==> src/rtl/vga_sprite_render_pkg.sv <==
// Shared VGA 640x480 timing constants, colour type and position-latch state
// encoding for the sprite renderer slice.
package vga_sprite_render_pkg;

    localparam int H_VISIBLE = 640;
    localparam int V_VISIBLE = 480;
    localparam int H_TOTAL   = 800;
    localparam int V_TOTAL   = 525;
    localparam int RGB_W     = 12;

    typedef logic [RGB_W-1:0] rgb_t;

    typedef enum logic {
        POS_IDLE,
        POS_PENDING
    } pos_state_t;

    function automatic logic [9:0] clamp_pos(input logic [9:0] v, input logic [9:0] lim);
        return (v > lim) ? lim : v;
    endfunction

endpackage

==> src/rtl/vga_pos_latch.sv <==
// Position request handshake: one clamped request is held in shadow registers
// and moved to the active position only at the frame latch event.
module vga_pos_latch
    import vga_sprite_render_pkg::*;
#(
    parameter int unsigned SPR_W  = 32,
    parameter int unsigned SPR_H  = 32,
    parameter int unsigned INIT_X = 304,
    parameter int unsigned INIT_Y = 224
) (
    input  logic       clk,
    input  logic       reset,
    input  logic [9:0] pos_x,
    input  logic [9:0] pos_y,
    input  logic       pos_valid,
    output logic       pos_ready,
    input  logic       latch,
    output logic [9:0] act_x,
    output logic [9:0] act_y
);

    localparam logic [9:0] X_MAX = 10'(H_VISIBLE - int'(SPR_W));
    localparam logic [9:0] Y_MAX = 10'(V_VISIBLE - int'(SPR_H));

    pos_state_t state_q, state_d;
    logic       accept;
    logic       apply;
    logic [9:0] shadow_x, shadow_y;

    always_ff @(posedge clk or negedge reset) begin
        if (!reset) state_q <= POS_IDLE;
        else        state_q <= state_d;
    end

    // A request accepted on the latch cycle itself starts a new pending period.
    always_comb begin
        state_d = state_q;
        case (state_q)
            POS_IDLE:    if (accept) state_d = POS_PENDING;
            POS_PENDING: if (latch)  state_d = POS_IDLE;
            default:     state_d = POS_IDLE;
        endcase
    end

    always_comb begin
        pos_ready = (state_q == POS_IDLE);
        accept    = pos_valid && (state_q == POS_IDLE);
        apply     = latch && (state_q == POS_PENDING);
    end

    always_ff @(posedge clk or negedge reset) begin
        if (!reset) begin
            shadow_x <= 10'(INIT_X);
            shadow_y <= 10'(INIT_Y);
            act_x    <= 10'(INIT_X);
            act_y    <= 10'(INIT_Y);
        end else begin
            if (accept) begin
                shadow_x <= clamp_pos(pos_x, X_MAX);
                shadow_y <= clamp_pos(pos_y, Y_MAX);
            end
            if (apply) begin
                act_x <= shadow_x;
                act_y <= shadow_y;
            end
        end
    end

endmodule

==> src/rtl/vga_sprite_render.sv <==
// Overlays one ROM-backed sprite on a flat background; two-stage pixel
// pipeline with syncs realigned to the registered RGB.
module vga_sprite_render
    import vga_sprite_render_pkg::*;
#(
    parameter int unsigned SPR_W     = 32,
    parameter int unsigned SPR_H     = 32,
    parameter logic [11:0] BG_COLOR  = 12'h024,
    parameter logic [11:0] KEY_COLOR = 12'hF0F,
    parameter int unsigned INIT_X    = 304,
    parameter int unsigned INIT_Y    = 224
) (
    input  logic                               clk,
    input  logic                               reset,
    input  logic [9:0]                         hcnt,
    input  logic [9:0]                         vcnt,
    input  logic                               video_on,
    input  logic                               hsync_in,
    input  logic                               vsync_in,
    input  logic [9:0]                         pos_x,
    input  logic [9:0]                         pos_y,
    input  logic                               pos_valid,
    output logic                               pos_ready,
    output logic [$clog2(SPR_W*SPR_H)-1:0]     rom_addr,
    input  logic [11:0]                        rom_data,
    output logic [3:0]                         vga_r,
    output logic [3:0]                         vga_g,
    output logic [3:0]                         vga_b,
    output logic                               hsync_out,
    output logic                               vsync_out,
    output logic                               frame_tick,
    output logic [7:0]                         frame_cnt
);

    localparam int XW = $clog2(SPR_W);
    localparam int YW = $clog2(SPR_H);

    logic [9:0]  act_x, act_y;
    logic [10:0] dx, dy;
    logic        hit, latch;
    logic        hit_q, von_q;
    rgb_t        rgb_d, rgb_q;

    assign latch = (vcnt == 10'(V_VISIBLE)) && (hcnt == '0);

    vga_pos_latch #(
        .SPR_W  (SPR_W),
        .SPR_H  (SPR_H),
        .INIT_X (INIT_X),
        .INIT_Y (INIT_Y)
    ) u_pos_latch (
        .clk       (clk),
        .reset     (reset),
        .pos_x     (pos_x),
        .pos_y     (pos_y),
        .pos_valid (pos_valid),
        .pos_ready (pos_ready),
        .latch     (latch),
        .act_x     (act_x),
        .act_y     (act_y)
    );

    // 11-bit offsets so act+SPR_W never wraps back into column/line 0.
    always_comb begin
        dx  = {1'b0, hcnt} - {1'b0, act_x};
        dy  = {1'b0, vcnt} - {1'b0, act_y};
        hit = (hcnt >= act_x) && (dx < 11'(SPR_W)) &&
              (vcnt >= act_y) && (dy < 11'(SPR_H));
        rom_addr = hit ? {dy[YW-1:0], dx[XW-1:0]} : '0;
    end

    always_comb begin
        if (!von_q)                             rgb_d = '0;
        else if (hit_q && rom_data != KEY_COLOR) rgb_d = rom_data;
        else                                    rgb_d = BG_COLOR;
    end

    always_ff @(posedge clk or negedge reset) begin
        if (!reset) begin
            hit_q      <= 1'b0;
            von_q      <= 1'b0;
            rgb_q      <= '0;
            hsync_out  <= 1'b1;
            vsync_out  <= 1'b1;
            frame_tick <= 1'b0;
            frame_cnt  <= '0;
        end else begin
            hit_q      <= hit;
            von_q      <= video_on;
            rgb_q      <= rgb_d;
            hsync_out  <= hsync_in;
            vsync_out  <= vsync_in;
            frame_tick <= latch;
            if (latch) frame_cnt <= frame_cnt + 8'd1;
        end
    end

    assign vga_r = rgb_q[11:8];
    assign vga_g = rgb_q[7:4];
    assign vga_b = rgb_q[3:0];

endmodule

==> config.mk <==
export PLATFORM = asap7
export DESIGN_NAME = vga_sprite_render
export DESIGN_NICKNAME = d
export VERILOG_FILES = /design/src/rtl/vga_sprite_render_pkg.sv /design/src/rtl/vga_pos_latch.sv /design/src/rtl/vga_sprite_render.sv
export SDC_FILE = /design/constraint.sdc
export NUM_CORES = 1
export LEC_CHECK = 0
export ABC_AREA = 0
export ABC_CLOCK_PERIOD_IN_PS = 1490
export CORE_MARGIN = 2
export CORE_UTILIZATION = 25
export CORNER = WC
export DETAILED_ROUTE_END_ITERATION = 12
export DONT_BUFFER_PORTS = 1
export MAX_ROUTING_LAYER = M5
export PLACE_DENSITY_LB_ADDON = 0.15
export SYNTH_ARGS = -nofsm -noshare
export SYNTH_HDL_FRONTEND = slang
export SYNTH_HIERARCHICAL = 1
export SYNTH_MINIMUM_KEEP_SIZE = 0
export SYNTH_SLANG_ARGS = --single-unit
==> constraint.sdc <==
# times in ps, capacitances in fF
create_clock -name clk -period 1490 [get_ports clk]
set_input_delay 149 -clock clk [delete_from_list [all_inputs] [get_ports clk]]
set_output_delay 149 -clock clk [all_outputs]
set_load 2 [all_outputs]
==> metrics.md, run 1 <==
| Metric | Value |
|---|---|
| Top post-synthesis cells by count | `89 x INVx1, 64 x DFFASRHQNx1, 29 x XNOR2x2` |
| Status | `complete, no violations` |
| Reg-to-Reg Start | `u_pos_latch/act_y[0]` |
| I/O pins | `92` |
| Count leader, synth | `INVx1` |
| Setup Crit Path Kind | `register to output port` |
| Cells resized by post-CTS repair | `0` |
| Die area | `about 370 um2` |
| Clock Power Share | `between 40 and 50%` |
| Starting Density | `between 20 and 30%` |
| Reg2Reg Depth | `11` |
| Area share of the largest cell type after synthesis | `between 40% and 50%` |
| Routability-driven placement congestion ratio | `between 0.5 and 0.6` |
| Hpwl dp | `about 1.1 mm` |
| GRT overflow | `0` |
| Post-synthesis cell type count | `39` |
| Worst-path maximum fanout | `11` |
| Int Power | `around 0.049 mW` |
| CP Capture Type | `output port` |
| FILL cells | `around 1100` |
| Comb power frac | `about an eighth` |
| Max Clk Rate | `~1100 MHz` |
| Post-synthesis sequential area ratio | `around two fifths` |
| Endpoints failing setup | `0` |
| #FFs+latches synth | `64` |
| Clk buf depth | `2` |
| Worst R2R Setup Slack | `869 ps` |
| RSZ-0062 raised after global routing | `no` |
| Vias/cell | `approximately 6.3` |
| Critical R2R Capture | `hit_q` |
| Syn Inst Count | `approximately 420` |
| Largest net degree at the start of global routing | `65` |
| Ys async rst share | `100%` |
| Hold Crit Class | `input port to asynchronous set/reset pin` |
| PwrDens | `around 1100 mW/mm2` |
| Setup Fix Bufs, Post-CTS | `0` |
| Setup tns final | `0 ps` |
| Flop pwr share | `between 40% and 50%` |
| Worst slew pin tran | `between 200 and 250 ps` |
| Switching power | `0.0198 mW` |
| Slowest stage delay, CP | `102 ps` |
| Die Ht | `around 19 um` |
| Worst endpoint required time | `around 1300 ps` |
| DRT Wirelength | `roughly 1.3 mm` |
| Cts hold-fix bufs | `0` |
| Switching share of power | `about 28%` |
| First drt pass iteration count | `4` |
| Core area | `~230 um2` |
| GRT Total Usage | `5.67%` |
| Fin nets | `~540` |
| Crit path top cell by count | `MAJx2` |
| Num Clock Sinks | `64` |
| H-tree depth | `3` |
| Worst EP arrival | `about 720 ps` |
| DRC Markers | `0` |
| Routed len/inst | `2.24 um` |
| Initial drt markers | `77` |
| Cell row count | `55` |
| Placed cells | `around 580` |
| Die X | `about 19 um` |
| Most area-hungry cell type in the Yosys netlist | `DFFASRHQNx1` |
| CP Depth | `11` |
| Leak | `602 nW` |
| Synthesized area | `58.1 um2` |
| Worst-case vdd ir drop | `around 0.00034 V` |
| Worst path slowest cell | `DFFASRHQNx1` |
| Fin. Hold Viols | `0` |
| Post-route clock skew | `between 6 and 7 ps` |
| Slew HR | `between 30% and 40%` |
| Layout cell share with drive strength beyond 1 | `25.3%` |
| Worst path bufs/invs | `2` |
| Critical Path, Cell by Cell | `INVx1, INVx1, NOR2x1, FAx1, MAJx2, OA21x2, MAJx2, MAJx2, XNOR2x2, AND4x1, AND5x1` |
| Final Total Pwr | `around 0.070 mW` |
| Vias | `between 3000 and 4000` |
| Max_cap viols | `0` |
| Fin crit share | `between 50% and 60%` |
| Area Overhead vs Synth | `11.0%` |
| Synth warnings | `33` |
| Vias in the first global route | `between 3000 and 4000` |
| Critical Path Start Type | `register` |
| CTS tree | `done` |
| Detail Route Antenna Nets | `0` |
| Most common flop cell mapped by yosys | `DFFASRHQNx1` |
| Final Max Slew Viols | `0` |
| Worst skew pair latency | `between 90 and 100 ps` |
| Finished Layout Cells | `593` |
| Root buffer cell | `BUFx4` |
| Average cell area after synthesis | `0.139 um2` |
| Setup crit end | `rom_addr[8]` |
| CTS buffer count | `9` |
| Inserted Diodes | `0` |
| Synth top area cells | `DFFASRHQNx1 42%, XNOR2x2 8.0%, INVx1 6.7%` |
| CP top delay family | `simple AND/OR/NAND/NOR gates` |
| Setup crit start | `u_pos_latch/act_y[0]` |
| I/O Buffers | `0` |
| Fin crit period | `between 800 and 900 ps` |
| First-pass GRT wire length | `slightly below 2 mm` |
| Clock-pin slew on the worst setup and hold paths | `approximately 34 ps` |
## flip-flops by register name, indices dropped and copies added (netlist names)
name                  count
u_pos_latch/shadow_y      9
von_q                     1
rgb_q                    12
hit_q                     1
u_pos_latch/shadow_x     10
frame_tick                1
hsync_out                 1
u_pos_latch/act_x        10
frame_cnt                 8
u_pos_latch/state_q       1
u_pos_latch/act_y         9
vsync_out                 1
## cell type report
class	count	area (um2)	share of cell area, %
tie	65	2.84	4.41
tap	110	3.21	4.98
multi-input combinational	248	28.5	44.2
clock buffer	12	1.37	2.13
sequential	64	24.3	37.6
clock inverter	4	0.321	0.498
inverter	89	3.89	6.04
timing repair buffer	1	0.0729	0.113
## cell families (layout without fill, tap and decap cells)
logic type                 Yosys count  after routing  share of synthesized area, %
AOI/OAI and AO/OA                   88             88                          17.8
adders and majority gates           13             13                          3.19
buffers and inverters              104            106                          8.96
other                                3             65                         0.226
xor gates and xnor gates            37             37                          10.3
DFF                                 64             64                          41.8
and+or+nand+nor                    110            110                          17.8
## power by group through the flow
stage / logic [mW] / registers, mW / clock network (mW)
finish: 0.00913 / 0.0321 / 0.0286
CTS: 0.00914 / 0.0321 / 0.0294
global placement: 0.00911 / 0.0329 / 0
floorplan: 0.00881 / 0.0327 / 0
detailed placement: 0.00912 / 0.0329 / 0
global route: 0.00968 / 0.0322 / 0.0309
## worst min path at each step
stage / startpoint / cells past startpoint / end
floorplan: u_pos_latch/shadow_y[2] / 1 / u_pos_latch/shadow_y[2]
global placement: u_pos_latch/shadow_y[4] / 1 / u_pos_latch/shadow_y[4]
detailed placement: u_pos_latch/shadow_y[4] / 1 / u_pos_latch/shadow_y[4]
CTS: reset / 0 / vsync_out
global route: reset / 0 / rgb_q[7]
finish: reset / 0 / rgb_q[7]
## routing by layer
metal  global-route usage, %  wire (um)  vias to the layer above
M1                         -          -                     1421
M2                      9.25        527                     2082
M3                      7.70        555                      182
M4                      2.19        124                       70
M5                      2.46        123                        0
M6                         -          0                        0
M7                         -          0                        -
## metrics by stage
stage | hold WS [ps] | utilization [%] | setup slack [ps] | cell area, um2
after global routing | 11.7 | 28.6 | 585 | 64.4
final | 21.2 | 28.6 | 620 | 64.4
after global placement | 83.1 | 27.8 | 691 | 62.8
after CTS | 12.4 | 28.6 | 610 | 64.4
after floorplan | 77.8 | - | 743 | 60.8
after detailed placement | 83.5 | 27.8 | 686 | 62.8
## cell usage in the layout, fill, tap and decap left out, types with 3 or more instances in the layout
cell / netlist / routed
OA21x2: 21 / 21
BUFx4: 0 / 9
AOI21x1: 15 / 15
OA211x2: 4 / 4
XNOR2x2: 29 / 29
OR4x1: 10 / 10
OR5x1: 3 / 3
AND5x1: 3 / 3
NOR2x1: 3 / 3
NAND2x1: 17 / 17
INVx1: 89 / 89
OAI22x1: 5 / 5
AND2x2: 20 / 20
TIEHIx1: 2 / 64
OAI21x1: 12 / 12
OR2x2: 5 / 5
AND4x1: 13 / 13
AO21x1: 18 / 18
AO22x1: 3 / 3
XOR2x2: 6 / 6
MAJx2: 11 / 11
OA31x2: 3 / 3
AND3x1: 20 / 20
OR3x1: 13 / 13
DFFASRHQNx1: 64 / 64
Power figures use the tool's default switching activity.
==> inputs of run 2 (changes only) <==
ABC_CLOCK_PERIOD_IN_PS = 860   (was 1490)
clock period = 860 ps   (was 1490 ps; I/O delays follow)
==> metrics.md, run 2 (synthesis gave the netlist of run 1 again) <==
| Metric | Value |
|---|---|
| Status | `complete, no violations` |
| I/O pins | `92 (unchanged)` |
| Core area | `225 um2 (unchanged)` |
| Placed cells | `578 (+0.17%)` |
| Fin nets | `569 (+5.8%)` |
| Finished Layout Cells | `623 (+5.1%)` |
| Endpoints failing setup | `0 (unchanged)` |
| First-pass GRT wire length | `2.02 mm (+1.7%)` |
| First drt pass iteration count | `4 (unchanged)` |
| Vias | `3861 (+2.8%)` |
| Num Clock Sinks | `64 (unchanged)` |
| Largest register FFs | `12 (unchanged)` |
| CP Capture Type | `output port` |
| Critical Path Start Type | `register` |
| Hold Crit Class | `input port to register` |
| Dpl cell area | `62.8 um2 (+0.12%)` |
| Root buffer cell | `BUFx4` |
| Worst skew pair latency | `90 ps (about the same)` |
| Worst EP arrival | `737 ps (+16 ps)` |
| Worst-path maximum fanout | `11 (unchanged)` |
| Worst R2R Setup Slack | `221 ps (-648 ps)` |
| RSZ-0062 raised after global routing | `no` |
| Final Max Slew Viols | `0 (unchanged)` |
| GRT Total Usage | `5.69% (+0.021 points)` |
| Setup tns final | `0 ps (unchanged)` |
| Fin crit share | `95.7%` |
| Slew HR | `33.4% (+1.0 points)` |
| Post-route clock skew | `5.42 ps (-1.36 ps)` |
| Routability-driven placement congestion ratio | `0.563 (-4.8%)` |
| I/O Buffers | `0 (unchanged)` |
| Layout cell share with drive strength beyond 1 | `29.6% (+4.4 points)` |
| Fin. Hold Viols | `0 (unchanged)` |
| Leak | `637 nW (+5.8%)` |
| Detail Route Antenna Nets | `0 (unchanged)` |
| Clock-pin slew on the worst setup and hold paths | `31 ps (-3 ps)` |
| Clk buf depth | `2 (unchanged)` |
| Setup Fix Bufs, Post-CTS | `0 (unchanged)` |
| M4 wire len | `127 um (+2.4%)` |
| Vias in the first global route | `3657 (+5.1%)` |
| Top reg by flops | `rgb_q` |
| Hold path start | `pos_y[2]` |
| PwrDens | `1890 mW/mm2 (+74%)` |
| Starting Density | `25.8% (unchanged)` |
| Reg2Reg Depth | `11 (unchanged)` |
| Worst endpoint required time | `774 ps (-567 ps)` |
| DRC Markers | `0 (unchanged)` |
| Cts hold-fix bufs | `27 (+27)` |
| Initial drt markers | `57 (-26%)` |
| Routed len/inst | `2.13 um (-4.8%)` |
| Setup Crit Path Kind | `register to output port` |
| Die area | `370 um2 (unchanged)` |
| Worst slew pin tran | `213 ps (-3.26 ps)` |
| CTS buffer count | `9 (unchanged)` |
| Largest net degree at the start of global routing | `65 (unchanged)` |
| Hpwl dp | `1.07 mm (-3.4%)` |
| Final instance area | `66.9 um2 (+3.8%)` |
| Vias/cell | `6.20 (-2.1%)` |
| Inserted Diodes | `0 (unchanged)` |
| Die X | `19.2 um (unchanged)` |
| Largest regs | `rgb_q: 12 flops, u_pos_latch/act_x: 10 flops, u_pos_latch/shadow_x: 10 flops` |
| Fin crit period | `around 820 ps` |
| Reg-to-Reg Start | `u_pos_latch/act_y[0]` |
| Max_cap viols | `0 (unchanged)` |
| Most frequent cells in the layout | `89 x INVx1, 64 x DFFASRHQNx1, 64 x TIEHIx1, 31 x BUFx2, 29 x XNOR2x2` |
| Routed M3 length | `541 um (-2.5%)` |
| M2 wire length | `529 um (+0.38%)` |
| DRT Wirelength | `1.33 mm (unchanged)` |
| Cell row count | `55 (unchanged)` |
| Worst-case vdd ir drop | `0.000461 V (+34%)` |
| Commonest non-fill, non-tap cell in the layout | `INVx1` |
| Worst Hold Slack | `9.67 ps (-11.5 ps)` |
| Hold Path Sink | `u_pos_latch/shadow_y[2]` |
| Critical R2R Capture | `hit_q` |
| H-tree depth | `3 (unchanged)` |
| Worst hold path depth | `3` |
| CTS tree | `done` |
| GRT overflow | `0 (unchanged)` |
| Area Overhead vs Synth | `15.2%` |
| Max Clk Rate | `1210 MHz` |
| Die Ht | `19.2 um (unchanged)` |
| Final Core Density | `29.7% (+1.1 points)` |
[run 2: changes by cell type in the layout (fill, tap and decap cells not counted), sizes merged]
cell,delta
BUF,+32
INV,-2
[run 2: layer usage]
layer  vias up  part of all wire [%]  global-route usage [%]
M6           0                     0                       -
M7           -                     0                       -
M3         172                    41                    7.36
M2        2121                    40                    9.41
M4          86                   9.5                    2.31
M1        1482                     -                       -
M5           0                   9.8                    2.71
[run 2: cell type report]
cell class	instances	area, um2
timing repair buffer	32	2.43
clock inverter	2	0.146
tap	110	3.21
tie	65	2.84
sequential	64	24.3
multi-input combinational	248	28.5
clock buffer	13	1.62
fill	1083	158
inverter	89	3.89
[run 2: per-stage QoR]
stage | setup WS (ps) | total power, mW
after global routing | 6.36 | 0.131
final | 36.9 | 0.126
after detailed placement | 137 | 0.0724
after global placement | 143 | 0.0724
after floorplan | 197 | 0.0715
after CTS | 31.8 | 0.127
[run 2: report_power, final]
part	internal (mW)	switching, mW
Combinational	0.00939	0.00927
Clock	0.0276	0.0241
Sequential	0.0537	0.00163
Total	0.0907	0.0350
[run 2: critical path, cell delays in order, from the launching register on]
cell and delay (ps):
DFFASRHQNx1 105, INVx1 30, INVx1 28, NOR2x1 26
FAx1 38, MAJx2 54, OA21x2 42, MAJx2 44
MAJx2 43, XNOR2x2 43, AND4x1 101, AND5x1 91
[run 2: how the worst max path moves through the flow]
| stage | from | end | slack [ps] | cells after the start |
|---|---|---|---|---|
| final | u_pos_latch/act_y[0] | rom_addr[8] | 37 | 11 |
| after global routing | u_pos_latch/act_y[0] | rom_addr[8] | 6 | 11 |
| after CTS | u_pos_latch/act_y[0] | rom_addr[8] | 32 | 11 |
| after detailed placement | u_pos_latch/act_y[0] | rom_addr[8] | 137 | 11 |
| after global placement | u_pos_latch/act_y[0] | rom_addr[8] | 143 | 11 |
| after floorplan | u_pos_latch/act_y[0] | rom_addr[0] | 197 | 12 |
